==> src/rtl/memory_access_stage_pkg.sv <==
// Shared pipeline types for the memory-access stage: rd control, memory
// operation and size encodings, FSM state, and the alignment rule.
package memory_access_stage_pkg;

    typedef struct packed {
        logic       wEnable;
        logic [4:0] addr;
    } RDCtrl;

    typedef enum logic [1:0] {
        MEM_NONE  = 2'd0,
        MEM_LOAD  = 2'd1,
        MEM_STORE = 2'd2
    } MemOp;

    typedef enum logic [1:0] {
        SIZE_BYTE = 2'd0,
        SIZE_HALF = 2'd1,
        SIZE_WORD = 2'd2
    } MemSize;

    typedef enum logic [1:0] {
        ST_IDLE  = 2'd0,
        ST_REQ   = 2'd1,
        ST_RESP  = 2'd2,
        ST_DRAIN = 2'd3
    } MemState;

    localparam RDCtrl RD_CTRL_NONE = '{wEnable: 1'b0, addr: 5'd0};

    // Halfwords need an even address, words (and the unused encoding) need
    // a 4-byte aligned address; bytes are always aligned.
    function automatic logic is_misaligned(input logic [1:0] size, input logic [1:0] off);
        logic bad;
        case (MemSize'(size))
            SIZE_BYTE: bad = 1'b0;
            SIZE_HALF: bad = off[0];
            default:   bad = (off != 2'b00);
        endcase
        return bad;
    endfunction

endpackage

==> src/rtl/load_store_align.sv <==
// Combinational lane logic: store data replication and byte strobes, load
// extraction with sign/zero extension, and the misalignment check.
module load_store_align
    import memory_access_stage_pkg::*;
#(
    parameter int XLEN = 32
) (
    input  logic [1:0]      addr_lo,
    input  logic [1:0]      size,
    input  logic            is_unsigned,
    input  logic [XLEN-1:0] store_data,
    input  logic [XLEN-1:0] load_word,
    output logic [XLEN-1:0] wdata,
    output logic [3:0]      strb,
    output logic [XLEN-1:0] load_value,
    output logic            misaligned
);

    logic [XLEN-1:0] shifted_s;

    assign shifted_s  = load_word >> {addr_lo, 3'b000};
    assign misaligned = is_misaligned(size, addr_lo);

    // Store lanes: replicate narrow data across the word and pick strobes
    always_comb begin
        wdata = store_data;
        strb  = 4'b1111;
        case (MemSize'(size))
            SIZE_BYTE: begin
                wdata = {(XLEN/8){store_data[7:0]}};
                strb  = 4'b0001 << addr_lo;
            end
            SIZE_HALF: begin
                wdata = {(XLEN/16){store_data[15:0]}};
                strb  = 4'b0011 << addr_lo;
            end
            default: begin
                wdata = store_data;
                strb  = 4'b1111;
            end
        endcase
    end

    // Load extract: take the low lane of the shifted word and extend it
    always_comb begin
        load_value = shifted_s;
        case (MemSize'(size))
            SIZE_BYTE: begin
                if (is_unsigned) begin
                    load_value = {{(XLEN-8){1'b0}}, shifted_s[7:0]};
                end else begin
                    load_value = {{(XLEN-8){shifted_s[7]}}, shifted_s[7:0]};
                end
            end
            SIZE_HALF: begin
                if (is_unsigned) begin
                    load_value = {{(XLEN-16){1'b0}}, shifted_s[15:0]};
                end else begin
                    load_value = {{(XLEN-16){shifted_s[15]}}, shifted_s[15:0]};
                end
            end
            default: load_value = shifted_s;
        endcase
    end

endmodule

==> src/rtl/memory_access_stage.sv <==
// Memory-access pipeline stage: runs loads/stores over a valid/ready data
// port with a separate response channel, stalls upstream while a transaction
// is outstanding, and fills the write-back pipe register.
module memory_access_stage
    import memory_access_stage_pkg::*;
#(
    parameter int XLEN = 32
) (
    input  logic            clk,
    input  logic            rst,
    input  logic            inValid,
    input  logic [XLEN-1:0] inAddr,
    input  logic [XLEN-1:0] inStoreData,
    input  logic [1:0]      inMemOp,
    input  logic [1:0]      inSize,
    input  logic            inUnsigned,
    input  RDCtrl           inRdCtrl,
    input  logic            flush,
    output logic            stall,
    output RDCtrl           rdCtrl,
    output logic            dmemReqValid,
    input  logic            dmemReqReady,
    output logic [XLEN-1:0] dmemAddr,
    output logic            dmemWe,
    output logic [XLEN-1:0] dmemWdata,
    output logic [3:0]      dmemStrb,
    input  logic            dmemRespValid,
    input  logic [XLEN-1:0] dmemRdata,
    output logic            misaligned,
    output logic            wbValid,
    output RDCtrl           wbRdCtrl,
    output logic [XLEN-1:0] wbData
);

    MemState         state_r, state_n;
    logic [XLEN-1:0] addr_r, store_data_r;
    logic [1:0]      size_r;
    logic            unsigned_r, is_store_r;
    RDCtrl           rd_r;
    logic            wb_valid_r;
    RDCtrl           wb_rd_r;
    logic [XLEN-1:0] wb_data_r;

    logic [XLEN-1:0] cur_addr_s, cur_store_data_s;
    logic [1:0]      cur_size_s;
    logic            cur_unsigned_s, cur_store_s;
    logic [XLEN-1:0] wdata_s, load_value_s;
    logic [3:0]      strb_s;
    logic            misalign_s;
    logic            is_load_s, is_store_s, mem_op_s, start_s, req_s, accept_s;
    logic            complete_s, cmp_valid_s;
    RDCtrl           cmp_rd_s;
    logic [XLEN-1:0] cmp_data_s;

    // Operand select: live inputs while idle, the captured copy once launched
    always_comb begin
        if (state_r == ST_IDLE) begin
            cur_addr_s       = inAddr;
            cur_store_data_s = inStoreData;
            cur_size_s       = inSize;
            cur_unsigned_s   = inUnsigned;
            cur_store_s      = is_store_s;
        end else begin
            cur_addr_s       = addr_r;
            cur_store_data_s = store_data_r;
            cur_size_s       = size_r;
            cur_unsigned_s   = unsigned_r;
            cur_store_s      = is_store_r;
        end
    end

    load_store_align #(.XLEN(XLEN)) u_align (
        .addr_lo     (cur_addr_s[1:0]),
        .size        (cur_size_s),
        .is_unsigned (cur_unsigned_s),
        .store_data  (cur_store_data_s),
        .load_word   (dmemRdata),
        .wdata       (wdata_s),
        .strb        (strb_s),
        .load_value  (load_value_s),
        .misaligned  (misalign_s)
    );

    assign is_load_s  = (inMemOp == MEM_LOAD);
    assign is_store_s = (inMemOp == MEM_STORE);
    assign mem_op_s   = inValid && (is_load_s || is_store_s);
    assign start_s    = rst && (state_r == ST_IDLE) && mem_op_s && !flush && !misalign_s;
    assign req_s      = start_s || (rst && (state_r == ST_REQ) && !flush);
    assign accept_s   = req_s && dmemReqReady;

    // Next state and completion: what (if anything) lands in write-back
    always_comb begin
        state_n     = state_r;
        complete_s  = 1'b0;
        cmp_valid_s = 1'b0;
        cmp_rd_s    = RD_CTRL_NONE;
        cmp_data_s  = {XLEN{1'b0}};
        case (state_r)
            ST_IDLE: begin
                if (start_s) begin
                    if (accept_s && is_store_s) begin
                        complete_s  = 1'b1;
                        cmp_valid_s = 1'b1;
                        cmp_rd_s    = '{wEnable: 1'b0, addr: inRdCtrl.addr};
                        cmp_data_s  = inAddr;
                    end else if (accept_s) begin
                        state_n = ST_RESP;
                    end else begin
                        state_n = ST_REQ;
                    end
                end else begin
                    // Non-memory op, bubble, flushed op or misaligned access
                    complete_s  = 1'b1;
                    cmp_valid_s = inValid && !flush && !(mem_op_s && misalign_s);
                    cmp_rd_s    = inRdCtrl;
                    cmp_data_s  = inAddr;
                end
            end
            ST_REQ: begin
                if (flush) begin
                    complete_s = 1'b1;
                    state_n    = ST_IDLE;
                end else if (accept_s && is_store_r) begin
                    complete_s  = 1'b1;
                    cmp_valid_s = 1'b1;
                    cmp_rd_s    = '{wEnable: 1'b0, addr: rd_r.addr};
                    cmp_data_s  = addr_r;
                    state_n     = ST_IDLE;
                end else if (accept_s) begin
                    state_n = ST_RESP;
                end else begin
                    state_n = ST_REQ;
                end
            end
            ST_RESP: begin
                if (dmemRespValid) begin
                    complete_s  = 1'b1;
                    cmp_valid_s = !flush;
                    cmp_rd_s    = rd_r;
                    cmp_data_s  = load_value_s;
                    state_n     = ST_IDLE;
                end else if (flush) begin
                    state_n = ST_DRAIN;
                end else begin
                    state_n = ST_RESP;
                end
            end
            ST_DRAIN: begin
                if (dmemRespValid) begin
                    state_n = ST_IDLE;
                end else begin
                    state_n = ST_DRAIN;
                end
            end
            default: state_n = ST_IDLE;
        endcase
    end

    // FSM state plus capture of the operation at launch so the request stays stable
    always_ff @(posedge clk or negedge rst) begin
        if (!rst) begin
            state_r      <= ST_IDLE;
            addr_r       <= {XLEN{1'b0}};
            store_data_r <= {XLEN{1'b0}};
            size_r       <= 2'd0;
            unsigned_r   <= 1'b0;
            is_store_r   <= 1'b0;
            rd_r         <= RD_CTRL_NONE;
        end else begin
            state_r <= state_n;
            if (start_s) begin
                addr_r       <= inAddr;
                store_data_r <= inStoreData;
                size_r       <= inSize;
                unsigned_r   <= inUnsigned;
                is_store_r   <= is_store_s;
                rd_r         <= inRdCtrl;
            end
        end
    end

    // Write-back pipe register: loaded on completion, a bubble while stalled
    always_ff @(posedge clk or negedge rst) begin
        if (!rst) begin
            wb_valid_r <= 1'b0;
            wb_rd_r    <= RD_CTRL_NONE;
            wb_data_r  <= {XLEN{1'b0}};
        end else begin
            wb_valid_r <= complete_s && cmp_valid_s;
            if (complete_s) begin
                wb_rd_r   <= cmp_rd_s;
                wb_data_r <= cmp_data_s;
            end
        end
    end

    // Handshake-side outputs are gated by reset so they read zero while it is held
    assign stall        = rst && !complete_s;
    assign dmemReqValid = req_s;
    assign dmemAddr     = {cur_addr_s[XLEN-1:2], 2'b00};
    assign dmemWe       = req_s && cur_store_s;
    assign dmemWdata    = wdata_s;
    assign dmemStrb     = strb_s;
    assign misaligned   = rst && (state_r == ST_IDLE) && mem_op_s && !flush && misalign_s;
    assign rdCtrl       = (rst && inValid) ? inRdCtrl : RD_CTRL_NONE;
    assign wbValid      = wb_valid_r;
    assign wbRdCtrl     = wb_rd_r;
    assign wbData       = wb_data_r;

endmodule

==> config.mk <==
export PLATFORM = ihp-sg13g2
export DESIGN_NAME = memory_access_stage
export DESIGN_NICKNAME = d
export VERILOG_FILES = /design/src/rtl/memory_access_stage_pkg.sv /design/src/rtl/load_store_align.sv /design/src/rtl/memory_access_stage.sv
export SDC_FILE = /design/constraint.sdc
export NUM_CORES = 1
export LEC_CHECK = 0
export ABC_AREA = 1
export BUFFER_PORTS_ARGS = -buffer_cell sg13g2_buf_4
export CAP_MARGIN = 10
export CORE_MARGIN = 35
export CORE_UTILIZATION = 45
export CTS_BUF_LIST = sg13g2_buf_4 sg13g2_buf_8
export DETAILED_ROUTE_END_ITERATION = 16
export GPL_TIMING_DRIVEN = 0
export PLACE_DENSITY_LB_ADDON = 0.15
export RECOVER_POWER = 100
export SLEW_MARGIN = 40
export SYNTH_ARGS = -nofsm -noshare
export SYNTH_HDL_FRONTEND = slang
export SYNTH_SLANG_ARGS = --single-unit
==> constraint.sdc <==
create_clock -name clk -period 4.06 [get_ports clk]
set_input_delay 0.203 -clock clk [delete_from_list [all_inputs] [get_ports clk]]
set_output_delay 0.203 -clock clk [all_outputs]
set_load 0.03 [all_outputs]
# After elaboration in Yosys (flattened, before gate mapping)
# Cells that the tools add are included.
dict set report op_classes {
  n_eq_ne 8
  n_reduce_logical 28
  mux 43
  shift 3
}
# op count
set op_table {}
lappend op_table {{2-to-1 mux 32 bit} 9}
lappend op_table {{one-hot mux 32 bit (2 select lines)} 2}
lappend op_table {{one-hot mux 32 bit (3 select lines)} 1}
lappend op_table {{>> shifter 32 x 5 -> 32 bit} 1}
lappend op_table {{logical AND 1 bit} 18}
lappend op_table {{2-to-1 mux 6 bit} 3}
lappend op_table {{one-hot mux 6 bit (3 select lines)} 1}
lappend op_table {{2-to-1 mux 2 bit} 8}
lappend op_table {{2-to-1 mux 5 bit} 3}
lappend op_table {{2-to-1 mux 1 bit} 11}
lappend op_table {{one-hot mux 2 bit (4 select lines)} 1}
lappend op_table {{one-hot mux 4 bit (2 select lines)} 1}
lappend op_table {{equality test 2 x 1 -> 1 bit (second input constant)} 3}
lappend op_table {{equality test 2 bit (second input constant)} 3}
lappend op_table {{one-hot mux 1 bit (3 select lines)} 2}
lappend op_table {{logical NOT 1 bit} 4}
lappend op_table {{logical NOT 2 bit} 2}
lappend op_table {{inequality test 2 bit (second input constant)} 2}
lappend op_table {{<< shifter 1 x 2 -> 4 bit (first input constant)} 1}
lappend op_table {{<< shifter 2 x 2 -> 4 bit (first input constant)} 1}
lappend op_table {{logical OR 1 bit} 2}
lappend op_table {{one-hot mux 1 bit (2 select lines)} 1}
lappend op_table {{AND reduction 2 bit} 1}
lappend op_table {{nonzero test 2 bit} 1}
dict set report totals {
  out_inout_bits 117
  inputBits 113
  wordCells 94
  reg_bits 115
}

# Logic depth before layout (Yosys ltp)
# Gate-level depths: netlist of the first run.
dict set report logic_depth {
  ltp_word 14
  ltp_mapped 19
  ltp_nobuf 13
}

# By module
# A second synthesis of the first run with hierarchy kept.
dict set report hier_totals {
  cells_unflattened 1086
  hier_area_um2 13711.3
}
# module seq_area_each_um2 instances area_per_inst_um2 cells_each
set by_module_without_submodules {}
lappend by_module_without_submodules {memory_access_stage 5633.7 1 11525.0 851}
lappend by_module_without_submodules {load_store_align 0.0 1 2186.4 235}

# Worst setup path before layout of the first run
# No wires, ideal clock.
dict set report synth_timing {
  path_type {register -> output}
  from {reg state_r[0]}
  to {out stall}
  t_arrival_ns 1.541
  path_slack_ns 2.316
  path_stages_with_launch 18
  path_buffers 6
  required_time_ns 3.857
  path_cell_list {dfrbpq_1 -> buf_4 -> nor2_2 -> nor2b_1 -> nor2_2 -> buf_8 -> nand2_2 -> nand2_2 -> nand3_1 -> buf_2 -> nand2_2 -> nand2_1 -> buf_4 -> nor2_2 -> nor2b_2 -> buf_8 -> buf_8 -> and2_1}
}
dict set report synth_between {
  elab_chain_cells 14
  word_cells_on_any_way 27
  cone_classes {eq/ne: 3; mux: 8; reduce/logical: 16}
}
# item line
set synth_lines {}
lappend synth_lines {{start, declared} memory_access_stage.sv:35} ;# MemState state_r, state_n;
lappend synth_lines {{start signal, assigned} memory_access_stage.sv:170} ;# state_r <= state_n;
lappend synth_lines {{logical NOT 2 bit} {memory_access_stage.sv:57, memory_access_stage.sv:87, memory_access_stage.sv:98}}
lappend synth_lines {{2-to-1 mux 2 bit / 2-to-1 mux 32 bit (equally long branches)} memory_access_stage.sv:57} ;# if (state_r == ST_IDLE) begin
lappend synth_lines {{equality test 2 x 1 -> 1 bit (tied with other cells)} memory_access_stage_pkg.sv:35} ;# case (MemSize'(size))
lappend synth_lines {{one-hot mux 1 bit (2 select lines)} memory_access_stage_pkg.sv:35}
lappend synth_lines {{logical NOT 1 bit} memory_access_stage.sv:87} ;# assign start_s = rst && (state_r == ST_IDLE) && mem_op_s && !flush && !misalign_s;
lappend synth_lines {{logical AND 1 bit} memory_access_stage.sv:87}
lappend synth_lines {{logical OR 1 bit} memory_access_stage.sv:88} ;# assign req_s = start_s || (rst && (state_r == ST_REQ) && !flush);
lappend synth_lines {{logical AND 1 bit} memory_access_stage.sv:89} ;# assign accept_s = req_s && dmemReqReady;
lappend synth_lines {{logical AND 1 bit (on tied branches)} {memory_access_stage.sv:123, memory_access_stage.sv:101}}
lappend synth_lines {{2-to-1 mux 1 bit (on tied branches)} {memory_access_stage.sv:123, memory_access_stage.sv:101}}
lappend synth_lines {{2-to-1 mux 1 bit (on tied branches)} {memory_access_stage.sv:120, memory_access_stage.sv:100}}
lappend synth_lines {{one-hot mux 1 bit (3 select lines) *} memory_access_stage.sv:98} ;# case (state_r)
lappend synth_lines {{logical NOT 1 bit *} memory_access_stage.sv:198} ;# assign stall = rst && !complete_s;
lappend synth_lines {{logical AND 1 bit *} memory_access_stage.sv:198}
lappend synth_lines {{end, declared} memory_access_stage.sv:19} ;# output logic stall,
# Every way passes the cells marked *; elsewhere a longest branch is shown, timed or not.

# Final worst setup path of the first run
dict set report layout_timing {
  from {reg state_r[0]}
  to {out dmemWdata[11]}
}
dict set report layout_between {
  elab_chain_cells 4
  word_cells_on_any_way 6
  cone_classes {eq/ne: 1; mux: 3; reduce/logical: 2}
}
# item line
set layout_lines {}
lappend layout_lines {{logical NOT 2 bit *} memory_access_stage.sv:57}
lappend layout_lines {{2-to-1 mux 2 bit} memory_access_stage.sv:57}
lappend layout_lines {{equality test 2 x 1 -> 1 bit / logical NOT 2 bit (equally long branches)} load_store_align.sv:28} ;# case (MemSize'(size))
lappend layout_lines {{one-hot mux 32 bit (2 select lines) *} load_store_align.sv:28}
lappend layout_lines {{end, declared} memory_access_stage.sv:25} ;# output logic [XLEN-1:0] dmemWdata,
# Marked as above.

==> insert_results.sql, run 1 <==
INSERT INTO impl_metrics (metric_group, metric, value, unit) VALUES
('hold_path', 'number_of_instances_on_the_worst_hold_path', '2', ''),
('drt', 'detailedRoute.firstIterationViolations', '576', ''),
('logic_synthesis', 'synthDominantAreaCellType', 'sg13g2_dfrbpq_1', ''),
('sta', 'max-slew-margin-rel', '77.9', '%'),
('grt', 'global_route.overflow_total', '0', ''),
('power_and_ir_drop', 'leakagePower', '787', 'nW'),
('setup_path', 'crit_path_start_kind', 'flop', ''),
('setup_path', 'rr_startpoint', 'state_r[0]$_DFFE_PN0P_', ''),
('sta', 'worst-slew-pin-transition', '554', 'ps'),
('power_and_ir_drop', 'internal-power', '3.68', 'mW'),
('logic_synthesis', 'synth_sequential_area_ratio', '42.9', '%'),
('logic_synthesis', 'synth.area.top_cells', 'sg13g2_dfrbpq_1 (43%), sg13g2_nand2_1 (15%), sg13g2_o21ai_1 (8.6%)', ''),
('clock_tree', 'post-cts-setup-buffer-count', '0', ''),
('outcome', 'outcome', 'complete, but fails checks', ''),
('grt', 'antenna_found_initial', '0', ''),
('job', 'max-cap-violations', '0', ''),
('floorplanning', 'floorplan.die.height', '241', 'um'),
('power_and_ir_drop', 'sequentialPowerShare', '43.1', '%'),
('setup_path', 'register_to_register_path_setup_slack', '1130', 'ps'),
('layout', 'n_antenna_cell', '0', ''),
('sta', 'fanout_violations', '1', ''),
('floorplanning', 'die_area', '58000', 'sq um'),
('clock_tree', 'cts_htree_levels', '5', ''),
('clock_tree', 'cts.sink_count', '115', ''),
('grt', 'global_route.usage.total', '10.2', '%'),
('clock_tree', 'ctsLongestPathBuffers', '3', ''),
('sta', 'fin_setup_tns', '0', 'ps'),
('clock_tree', 'clock_tree_from_tritoncts', 'done', ''),
('setup_path', 'cp.required', '3860', 'ps'),
('floorplanning', 'initial_utilization', '46.3', '%'),
('logic_synthesis', 'yosys_warnings', '1', ''),
('drt', 'totalWireLength', '45800', 'um'),
('clock_tree', 'cts.hold.buffers_added', '0', ''),
('sta', 'max_freq', '0.305', 'GHz'),
('grt', 'vias_in_the_first_global_route', '8248', ''),
('logic_synthesis', 'synth.lib_cells_used.distinct', '25', ''),
('sta', 'clock_skew', '16.2', 'ps'),
('setup_path', 'worst_ep_arrival_time', '3080', 'ps'),
('clock_tree', 'numCtsBuffers', '49', ''),
('logic_synthesis', 'syn_area', '13100', 'sq um'),
('sta', 'final_worst_path_period_need', '3280', 'ps'),
('drt', 'drc', '0', ''),
('grt', 'global_route_wire_length_before_repair', '64500', 'um'),
('place', 'place.port_buffers', '226', ''),
('hold_path', 'holdPathEnd', 'wbValid$_DFF_PN0_', ''),
('drt', 'vias', '8324', ''),
('place', 'gpl.final_weighted_congestion', '0.565', ''),
('outcome', 'failed_checks', 'max-fanout violations', ''),
('power_and_ir_drop', 'finalPower', '5.55', 'mW'),
('floorplanning', 'io_pins', '230', ''),
('clock_tree', 'cts.root.buffer_cell', 'sg13g2_buf_8', ''),
('drt', 'drt-vias-per-instance', '5.90', ''),
('grt', 'grt_start_max_net_pins', '17', ''),
('sta', 'report.final.slew_viol_count', '0', ''),
('setup_path', 'category_of_the_most_critical_setup_path', 'flop to output pin', ''),
('power_and_ir_drop', 'power_density', '319', 'nW/um^2'),
('logic_synthesis', 'synthesis.area_per_instance', '12.7', 'sq um'),
('floorplanning', 'die_width', '241', 'um'),
('floorplanning', 'area_of_the_placeable_core', '28300', 'sq um'),
('power_and_ir_drop', 'power_frac_clock', '23.9', '%'),
('layout', 'syn2layout_area_growth', '32.5', '%'),
('place', 'post-dp-hpwl', '38300', 'um'),
('power_and_ir_drop', 'vdd.ir_drop.worst', '5.58', 'mV'),
('setup_path', 'timing.critical_path.fanout_max', '8', ''),
('logic_synthesis', 'ys_seq_elements', '115', ''),
('drt', 'firstDrtPassIters', '5', ''),
('sta', 'rsz0062_at_grt', 'false', ''),
('logic_synthesis', 'synth_cells', '1034', ''),
('clock_tree', 'clkLatencyLatePin', '320', 'ps'),
('hold_path', 'timing.hold.worst.class', 'primary input to flop', ''),
('sta', 'layout_worst_path_cycle_share', '80.8', '%');
==> worst max-delay path, cell delays in order, from the launching register on <==
cell and delay, ps:
sg13g2_dfrbpq_1 160, sg13g2_buf_1 140, sg13g2_nor2_1 300, sg13g2_nor2b_1 90, sg13g2_buf_1 160, sg13g2_nor2_1 130, sg13g2_buf_1 150, sg13g2_buf_1 230
sg13g2_nand2_1 260, sg13g2_inv_1 90, sg13g2_buf_1 100, sg13g2_buf_1 220, sg13g2_buf_1 170, sg13g2_buf_1 200, sg13g2_nand2_1 120, sg13g2_o21ai_1 60
sg13g2_buf_1 190
==> power by group through the flow <==
stage                     clock (mW)  combinational, mW  sequential [mW]
after floorplan                    0              0.986             2.52
after global placement             0               2.02             2.39
after CTS                       1.32               2.12             2.40
after detailed placement           0               2.12             2.40
after global routing            1.38               2.00             2.42
final                           1.33               1.83             2.39
==> stage by stage <==
step                      setup WS (ps)  cell area, sq um  utilization [%]  cells
after floorplan                    2320             13100                -   1035
after global placement             1190             16400             57.9   1261
after detailed placement           1210             17000             60.1   1348
after CTS                          1110             18300             64.5   1410
after global routing                478             17400             61.4   1410
final                               782             17400             61.4   1410
==> cells in the final DEF, fill, tap and decap left out, drive strengths merged <==
master / count
nand4: 21
o21ai: 125
tielo: 2
a21o: 3
nor3: 14
xnor2: 1
nand2: 282
and2: 2
buf: 437
nor2: 84
nand2b: 18
nand3: 56
dfrbpq: 115
inv: 118
a21oi: 92
nor2b: 29
a22oi: 2
mux2: 9
==> worst max-delay path by stage <==
stage                            from            end  slack [ps]  cells past startpoint
4_1_cts        state_r[0]$_DFFE_PN0P_          stall        1110                     21
6_report       state_r[0]$_DFFE_PN0P_  dmemWdata[11]         780                     16
2_1_floorplan  state_r[0]$_DFFE_PN0P_          stall        2320                     17
5_1_grt        state_r[0]$_DFFE_PN0P_          stall         480                     21
3_3_place_gp                      rst          stall        1190                     14
3_5_place_dp                      rst          stall        1210                     18
==> metal layers <==
| metal | track usage [%] | wire length, um | vias up |
|---|---|---|---|
| Metal5 | 0 | 5 | - |
| Metal4 | 0.221 | 1930 | 2 |
| Metal3 | 17.6 | 22000 | 290 |
| Metal2 | 23.5 | 21900 | 3876 |
| Metal1 | - | - | 4156 |
==> registers in the layout, summed over array words and instances, names as in the netlist <==
register      cells
wbValid           1
addr_r           32
wbData           32
size_r            2
store_data_r     32
wbRdCtrl          6
rd_r              6
unsigned_r        1
is_store_r        1
state_r           2
==> synth_stat cells (all sizes together) <==
master	count
dfrbpq	115
inv	105
nor3	14
nor2b	29
a22oi	2
nand2b	18
mux2	9
tielo	1
nor2	84
a21oi	92
nand2	282
and2	2
nand4	21
nand3	56
o21ai	125
buf	75
a21o	3
xnor2	1
==> layout make-up <==
cell class | count | area (sq um) | area share, %
tie cells | 2 | 14.5 | 0.0834
repair buffers | 313 | 3120 | 17.9
multi-input cells | 738 | 6200 | 35.6
flip-flops and latches | 115 | 5630 | 32.4
clock inverters | 13 | 70.8 | 0.407
inverters | 105 | 573 | 3.30
clock buffers | 49 | 1160 | 6.64
plain buffers | 75 | 626 | 3.60
==> cell families after synthesis <==
group | after synthesis | share of synthesized area (%)
simple gates | 506 | 30.6
mux | 9 | 1.24
xor+xnor | 1 | 0.111
flops | 115 | 42.9
other cells | 1 | 0.0553
compound gates | 222 | 15.5
buf+inv | 180 | 9.62
Power figures use the tool's default switching activity.
==> run 2: changes to the inputs <==
Settings changed: ABC_AREA 1 to 0.
Clock period 4.06 ns to 2.85 ns, I/O delays scaled along.
==> run 2 against run 1 <==
Compared with the run above: critical endpoint is now dmemAddr[8]; utilization grew 1.4 points; area after synthesis decreased by 6.7%; non-clock buffer count fell by 36; highest routed layer unchanged; sequential share of layout area grew 1.9 points; critical path type unchanged; clock power up 41%; global-route usage fell by 0.62 points; largest cell class unchanged; the run still ends with max-fanout violations unresolved.
==> insert_results.sql, run 2 <==
INSERT INTO impl_metrics (metric_group, metric, value, unit) VALUES
('logic_synthesis', 'netlist_top_cells_count', 'sg13g2_mux2_1 (180), sg13g2_dfrbpq_1 (115), sg13g2_nand2_1 (58)', ''),
('floorplanning', 'area_of_the_placeable_core', '26100', 'sq um'),
('setup_path', 'timing.critical_path.mode_cell', 'sg13g2_buf_1', ''),
('floorplanning', 'die_area', '55200', 'sq um'),
('setup_path', 'crit_path_start_kind', 'flop', ''),
('layout', 'fillCellCount', '1369', ''),
('outcome', 'failed_checks', 'max-fanout violations', ''),
('setup_path', 'critical_path.top_delay_family', 'buffers and inverters', ''),
('clock_tree', 'worst_setup_hold_path_clk_slew', '20', 'ps'),
('clock_tree', 'cts_htree_levels', '5', ''),
('grt', 'global_route.overflow_total', '0', ''),
('drt', 'vias', '6536', ''),
('sta', 'timing.final.setup_violations', '0', ''),
('place', 'place.port_buffers', '225', ''),
('setup_path', 'critical_path_buf_inv_count', '10', ''),
('layout', 'ff_latch_area', '5630', 'sq um'),
('drt', 'detailedRoute.firstIterationViolations', '451', ''),
('logic_synthesis', 'synth_comb_area_leader', 'multiplexers', ''),
('setup_path', 'worstReg2RegEnd', 'wbData[26]$_DFFE_PN0P_', ''),
('layout', 'post_route_cells_drive_above_1_share', '17.7', '%'),
('sta', 'max_freq', '0.379', 'GHz'),
('setup_path', 'register_to_register_path_setup_slack', '310', 'ps'),
('clock_tree', 'numCtsBuffers', '49', ''),
('logic_synthesis', 'synth_sequential_area_ratio', '46.0', '%'),
('sta', 'clock_skew', '5.87', 'ps'),
('grt', 'global_route_wire_length_before_repair', '57500', 'um'),
('layout', 'multiInputGateArea', '5920', 'sq um'),
('power_and_ir_drop', 'leakagePower', '728', 'nW'),
('logic_synthesis', 'yosys_warnings', '1', ''),
('sta', 'layout_worst_path_cycle_share', '92.5', '%'),
('hold_path', 'timing.hold.worst.class', 'primary input to flop', ''),
('layout', 'most_common_library_cell_in_the_layout_ignoring_fill_and_taps', 'sg13g2_buf_1', ''),
('drt', 'firstDrtPassIters', '4', ''),
('clock_tree', 'cts.sink_count', '115', ''),
('logic_synthesis', 'synth.lib_cells_used.distinct', '29', ''),
('logic_synthesis', 'muxShareOfSynthArea', '27.0', '%'),
('drt', 'drt.antenna.violating_nets', '0', ''),
('power_and_ir_drop', 'finalPower', '5.67', 'mW'),
('place', 'post-dp-hpwl', '34100', 'um'),
('logic_synthesis', 'syn_area', '12200', 'sq um'),
('job', 'max-cap-violations', '0', ''),
('outcome', 'outcome', 'complete, but fails checks', ''),
('logic_synthesis', 'ys_seq_elements', '115', ''),
('floorplanning', 'io_pins', '230', ''),
('setup_path', 'worstRegToRegCells', '15', ''),
('floorplanning', 'rows', '42', ''),
('sta', 'setup_slack_after_layout', '214', 'ps'),
('sta', 'final_worst_path_period_need', '2640', 'ps'),
('setup_path', 'worst_ep_arrival_time', '2490', 'ps'),
('clock_tree', 'cts.root.buffer_cell', 'sg13g2_buf_8', ''),
('setup_path', 'timing.critical_path.fanout_max', '8', ''),
('layout', 'n_antenna_cell', '0', ''),
('logic_synthesis', 'prevailing_post_synth_register_cell', 'sg13g2_dfrbpq_1', ''),
('setup_path', 'category_of_the_most_critical_setup_path', 'flop to output pin', ''),
('setup_path', 'timing.critical_path.cells', 'buf_4 -> buf_1 -> or2_1 -> buf_4 -> buf_2 -> buf_1 -> buf_1 -> buf_1 -> buf_1 -> buf_1 -> mux2_1 -> buf_2', ''),
('sta', 'fanout_violations', '1', ''),
('setup_path', 'critical_path.endpoint', 'dmemAddr[8]', ''),
('setup_path', 'cpMaxStageDelayCell', 'sg13g2_buf_1', ''),
('place', 'pre_cts_ws', '176', 'ps'),
('logic_synthesis', 'synthDominantAreaCellType', 'sg13g2_dfrbpq_1', ''),
('logic_synthesis', 'yosysTopAreaCellShare', '46.0', '%'),
('setup_path', 'crit_cells', '12', ''),
('place', 'gpl.final_weighted_congestion', '0.604', ''),
('sta', 'rsz0062_at_grt', 'false', ''),
('floorplanning', 'floorplan.die.height', '235', 'um'),
('logic_synthesis', 'synth_cells', '660', ''),
('setup_path', 'cp.required', '2710', 'ps'),
('setup_path', 'startpoint', 'state_r[0]$_DFFE_PN0P_', ''),
('clock_tree', 'clock_tree_from_tritoncts', 'done', ''),
('power_and_ir_drop', 'vdd.ir_drop.worst', '6.32', 'mV'),
('grt', 'vias_in_the_first_global_route', '7009', ''),
('drt', 'drt-vias-per-instance', '6.41', ''),
('layout', 'nets', '1121', ''),
('clock_tree', 'clkLatencyLatePin', '300', 'ps'),
('setup_path', 'critical-path-max-stage-delay', '280', 'ps'),
('logic_synthesis', 'synthesis.area_per_instance', '18.6', 'sq um'),
('grt', 'antenna_found_initial', '0', ''),
('clock_tree', 'ctsLongestPathBuffers', '3', ''),
('sta', 'worst-slew-pin-transition', '334', 'ps'),
('floorplanning', 'die_width', '235', 'um'),
('logic_synthesis', 'synth_compound_gate_area_share', '10.4', '%'),
('sta', 'max-slew-margin-rel', '86.7', '%'),
('setup_path', 'rr_startpoint', 'state_r[0]$_DFFE_PN0P_', ''),
('sta', 'report.final.slew_viol_count', '0', ''),
('logic_synthesis', 'synth-simple-area-share', '11.0', '%'),
('drt', 'drc', '0', ''),
('sta', 'hold_viol_final', '0', ''),
('logic_synthesis', 'post-synth-top-count-cell', 'sg13g2_mux2_1', ''),
('logic_synthesis', 'synth.area.top_cells', 'sg13g2_dfrbpq_1 (46%), sg13g2_mux2_1 (27%), sg13g2_a22oi_1 (4.4%)', ''),
('floorplanning', 'initial_utilization', '46.9', '%'),
('layout', 'syn2layout_area_growth', '34.1', '%'),
('setup_path', 'worstSetupEndpointType', 'output pin', ''),
('drt', 'drt-wirelength-per-cell', '40.1', 'um'),
('sta', 'fin_setup_tns', '0', 'ps'),
('grt', 'global_route.usage.total', '9.57', '%'),
('layout', 'layout.cells.most_common_list', 'sg13g2_buf_1 (217), sg13g2_mux2_1 (180), sg13g2_buf_4 (116)', ''),
('logic_synthesis', 'yosys.area_share.xor_xnor', '0', '%'),
('grt', 'grt_start_max_net_pins', '17', ''),
('drt', 'totalWireLength', '40900', 'um'),
('floorplanning', 'tapcell.inserted', '0', ''),
('power_and_ir_drop', 'power_density', '345', 'nW/um^2');
==> run 2: changes by cell type after synthesis, moves of 27 or more <==
cell,before,now
sg13g2_nor2_1,79,16
sg13g2_inv_1,104,29
sg13g2_nand3_1,56,29
sg13g2_nand2_1,274,58
sg13g2_mux2_1,9,180
sg13g2_a21oi_1,92,18
sg13g2_o21ai_1,125,27
sg13g2_a22oi_1,2,50
==> run 2: cell type report <==
| class | count | share of cell area (%) |
|---|---|---|
| Inverter | 29 | 0.961 |
| Buffer | 56 | 2.69 |
| Multi-Input combinational cell | 459 | 36.1 |
| Timing Repair Buffer | 296 | 18.4 |
| Clock buffer | 49 | 7.04 |
| Clock inverter | 13 | 0.431 |
| Sequential cell | 115 | 34.3 |
| Tie cell | 2 | 0.0884 |
==> run 2: logic make-up (layout without fill, tap and decap cells) <==
logic type / Yosys count / count (layout)
AO/OA/AOI/OAI: 118 / 118
buffers and inverters: 85 / 443
flip-flops: 115 / 115
multiplexers: 181 / 181
other: 1 / 2
AND/OR/NAND/NOR: 160 / 160
==> run 2: per-stage QoR <==
| stage | instances | util [%] | hold WS [ps] | instance area (sq um) |
|---|---|---|---|---|
| after floorplan | 661 | - | 224 | 12300 |
| after global placement | 886 | 59.4 | 285 | 15500 |
| after detailed placement | 949 | 61.1 | 287 | 16000 |
| after CTS | 1016 | 66.1 | 0.0847 | 17300 |
| after global routing | 1019 | 62.8 | 2.07 | 16400 |
| final | 1019 | 62.8 | 20.1 | 16400 |
==> run 2: where the power goes <==
group | switching, mW | internal [mW]
clock | 0.610 | 1.27
sequential | 0.156 | 2.67
combinational | 0.511 | 0.457
total | 1.28 | 4.39
==> run 2: worst min-delay path by stage <==
stage,startpoint,endpoint,slack (ps),cells after the start
after floorplan,flush,wbValid$_DFF_PN0_,220,1
after global placement,wbRdCtrl[5]$_DFFE_PN0P_,wbRdCtrl[5]$_DFFE_PN0P_,290,2
after detailed placement,wbRdCtrl[5]$_DFFE_PN0P_,wbRdCtrl[5]$_DFFE_PN0P_,290,2
after CTS,inRdCtrl[0],wbRdCtrl[0]$_DFFE_PN0P_,0.08,3
after global routing,inRdCtrl[0],wbRdCtrl[0]$_DFFE_PN0P_,2,3
final,inRdCtrl[0],wbRdCtrl[0]$_DFFE_PN0P_,20,3
==> run 2: worst register-to-register path, stage delays in order (launching register included) <==
cell	delay [ps]
sg13g2_dfrbpq_1	170
sg13g2_buf_4	90
sg13g2_buf_1	160
sg13g2_or2_1	120
sg13g2_buf_4	110
sg13g2_mux2_1	170
sg13g2_o21ai_1	190
sg13g2_buf_1	120
sg13g2_a221oi_1	80
sg13g2_buf_1	180
sg13g2_a21oi_1	230
sg13g2_nor2b_1	150
sg13g2_buf_1	190
sg13g2_buf_1	150
sg13g2_buf_1	200
sg13g2_a22oi_1	100
==> run 2: timing repair <==
action / in CTS / in global routing
setup endpoints to repair: 0 / 6
hold buffers: 5 / 0
setup buffers: 0 / 3
hold endpoints to repair: 5 / 0
resized for setup: 0 / 2
==> run 2: layer usage <==
metal / global-route usage [%] / vias to the layer above / wire (um)
Metal3: 16.0 / 191 / 19000
Metal1: - / 3176 / -
Metal5: 0 / - / 30
Metal4: 0.202 / 7 / 1490
Metal2: 22.8 / 3162 / 20400
==> run 3: changes to the inputs <==
Settings changed: MAX_ROUTING_LAYER from default to Metal4.
==> run 3 against run 2 <==
Compared with the run above: the flow still finishes with violations (max-fanout violations); largest cell class unchanged; critical path type unchanged; via count grew 0.70%; first-iteration DRC count shrank 8.9%; maximum frequency shrank 0.72%; design area grew 0.30%.
==> insert_results.sql, run 3 (synthesis results as in run 2) <==
INSERT INTO impl_metrics (metric_group, metric, value, unit) VALUES
('layout', 'fillCellCount', '1363', ''),
('place', 'gpl.final_weighted_congestion', '0.760', ''),
('sta', 'max-slew-margin-rel', '86.2', '%'),
('layout', 'ff_latch_area', '5630', 'sq um'),
('sta', 'rsz0062_at_grt', 'false', ''),
('clock_tree', 'numCtsBuffers', '49', ''),
('setup_path', 'worstSetupEndpointType', 'output pin', ''),
('sta', 'hold_viol_final', '0', ''),
('setup_path', 'crit_path_start_kind', 'flop', ''),
('clock_tree', 'cts.root.buffer_cell', 'sg13g2_buf_8', ''),
('clock_tree', 'worst_setup_hold_path_clk_slew', '20', 'ps'),
('layout', 'nets', '1121', ''),
('sta', 'timing.final.setup_violations', '0', ''),
('grt', 'global_route_wire_length_before_repair', '57500', 'um'),
('setup_path', 'worstReg2RegEnd', 'wbData[26]$_DFFE_PN0P_', ''),
('outcome', 'failed_checks', 'max-fanout violations', ''),
('floorplanning', 'rows', '42', ''),
('sta', 'layout_worst_path_cycle_share', '93.2', '%'),
('layout', 'syn2layout_area_growth', '34.5', '%'),
('layout', 'n_antenna_cell', '0', ''),
('setup_path', 'rr_startpoint', 'state_r[0]$_DFFE_PN0P_', ''),
('drt', 'drt.antenna.violating_nets', '0', ''),
('setup_path', 'timing.critical_path.fanout_max', '8', ''),
('grt', 'grt_start_max_net_pins', '17', ''),
('sta', 'finalHoldWorstSlack', '19.3', 'ps'),
('floorplanning', 'io_pins', '230', ''),
('place', 'place.port_buffers', '225', ''),
('setup_path', 'critical_path.endpoint', 'dmemAddr[8]', ''),
('sta', 'clock_skew', '5.27', 'ps'),
('place', 'place_area', '16000', 'sq um'),
('setup_path', 'timing.critical_path.mode_cell', 'sg13g2_buf_1', ''),
('setup_path', 'startpoint', 'state_r[0]$_DFFE_PN0P_', ''),
('floorplanning', 'area_of_the_placeable_core', '26100', 'sq um'),
('drt', 'drc', '0', ''),
('setup_path', 'worstRegToRegCells', '15', ''),
('layout', 'final_util', '63.0', '%'),
('drt', 'firstDrtPassIters', '4', ''),
('hold_path', 'timing.hold.worst.class', 'primary input to flop', ''),
('setup_path', 'timing.critical_path.cells', 'buf_4 -> buf_1 -> or2_1 -> buf_4 -> buf_1 -> buf_1 -> buf_1 -> buf_1 -> buf_1 -> buf_1 -> mux2_1 -> buf_4', ''),
('place', 'dp.cells', '949', ''),
('grt', 'antenna_found_initial', '0', ''),
('floorplanning', 'die_area', '55200', 'sq um'),
('layout', 'multiInputGateArea', '5920', 'sq um'),
('layout', 'most_common_library_cell_in_the_layout_ignoring_fill_and_taps', 'sg13g2_buf_1', ''),
('drt', 'detailedRoute.firstIterationViolations', '411', ''),
('sta', 'fanout_violations', '1', ''),
('sta', 'final_worst_path_period_need', '2660', 'ps'),
('grt', 'global_route.overflow_total', '0', ''),
('sta', 'max_freq', '0.377', 'GHz'),
('clock_tree', 'cts_htree_levels', '5', ''),
('drt', 'drt-wirelength-per-cell', '40.1', 'um'),
('drt', 'drt-vias-per-instance', '6.46', ''),
('outcome', 'outcome', 'complete, but fails checks', ''),
('grt', 'vias_in_the_first_global_route', '7055', ''),
('setup_path', 'register_to_register_path_setup_slack', '290', 'ps'),
('floorplanning', 'tapcell.inserted', '0', ''),
('drt', 'totalWireLength', '40900', 'um'),
('layout', 'post_layout_nonfiller_instances', '1019', ''),
('power_and_ir_drop', 'vdd.ir_drop.worst', '6.33', 'mV'),
('floorplanning', 'die_width', '235', 'um'),
('place', 'post-dp-hpwl', '34100', 'um'),
('setup_path', 'cpMaxStageDelayCell', 'sg13g2_buf_1', ''),
('layout', 'post_route_cells_drive_above_1_share', '17.7', '%'),
('job', 'max-cap-violations', '0', ''),
('setup_path', 'worst_ep_arrival_time', '2510', 'ps'),
('layout', 'layout.cells.most_common_list', 'sg13g2_buf_1 (217), sg13g2_mux2_1 (180), sg13g2_buf_4 (125)', ''),
('clock_tree', 'clkLatencyLatePin', '300', 'ps'),
('clock_tree', 'clock_tree_from_tritoncts', 'done', ''),
('floorplanning', 'initial_utilization', '46.9', '%'),
('power_and_ir_drop', 'power_density', '345', 'nW/um^2'),
('floorplanning', 'floorplan.die.height', '235', 'um'),
('power_and_ir_drop', 'leakagePower', '727', 'nW'),
('drt', 'vias', '6582', ''),
('setup_path', 'category_of_the_most_critical_setup_path', 'flop to output pin', ''),
('sta', 'report.final.slew_viol_count', '0', ''),
('clock_tree', 'ctsLongestPathBuffers', '3', ''),
('sta', 'worst-slew-pin-transition', '346', 'ps'),
('setup_path', 'cp.required', '2710', 'ps'),
('layout', 'layout.cell_area.non_filler', '16500', 'sq um'),
('sta', 'fin_setup_tns', '0', 'ps'),
('clock_tree', 'cts.sink_count', '115', ''),
('grt', 'global_route.usage.total', '13.2', '%'),
('setup_path', 'critical-path-max-stage-delay', '280', 'ps');
[run 3: what timing repair did]
action | 4_1_cts | 5_1_grt
resized for setup | 0 | 2
setup endpoints to repair | 0 | 8
setup buffers | 0 | 3
hold buffers | 5 | 0
endpoints found under the hold margin | 5 | 0
[run 3: power by group]
group / switching, mW / total, mW / internal (mW)
clock network: 0.610 / 1.88 / 1.27
registers: 0.156 / 2.82 / 2.67
logic: 0.512 / 0.973 / 0.461
[run 3: layout make-up]
cell class / instances / area share, %
Clock buffer: 49 / 7.02
Inverter: 29 / 0.958
Buffer: 56 / 2.67
Clock inverter: 13 / 0.430
Sequential cell: 115 / 34.2
Tie cell: 2 / 0.0881
Multi-Input combinational cell: 459 / 35.9
Timing Repair Buffer: 296 / 18.7
[run 3: worst max-delay path: cells and delay by family (launching register included)]
| family | cells | cell delay [ps] |
|---|---|---|
| multiplexers | 1 | 220 |
| flip-flops | 1 | 170 |
| AND/OR/NAND/NOR | 1 | 120 |
| buffers and inverters | 10 | 1690 |
[run 3: worst min-delay path by stage]
stage                                    endpoint  slack, ps  cells past startpoint               startpoint
final                     wbRdCtrl[0]$_DFFE_PN0P_         20                      3              inRdCtrl[0]
after floorplan                 wbValid$_DFF_PN0_        220                      1                    flush
after CTS                 wbRdCtrl[0]$_DFFE_PN0P_       0.08                      3              inRdCtrl[0]
after global placement    wbRdCtrl[5]$_DFFE_PN0P_        290                      2  wbRdCtrl[5]$_DFFE_PN0P_
after global routing      wbRdCtrl[0]$_DFFE_PN0P_          2                      3              inRdCtrl[0]
after detailed placement  wbRdCtrl[5]$_DFFE_PN0P_        290                      2  wbRdCtrl[5]$_DFFE_PN0P_
[run 3: metrics by stage]
| stage | total power [mW] | setup slack, ps |
|---|---|---|
| final | 5.68 | 195 |
| after global routing | 5.87 | 28.9 |
| after CTS | 5.77 | 39.8 |
| after detailed placement | 3.90 | 176 |
| after global placement | 3.84 | 424 |
| after floorplan | 3.40 | 1270 |
[run 3: metal layers]
layer | track usage, % | up-vias | wire (um) | share of wire, %
Metal1 | - | 3177 | - | -
Metal2 | 22.8 | 3219 | 20300 | 50
Metal3 | 15.9 | 186 | 19100 | 47
Metal4 | 0.202 | 0 | 1480 | 3.6
Metal5 | - | - | 0 | 0
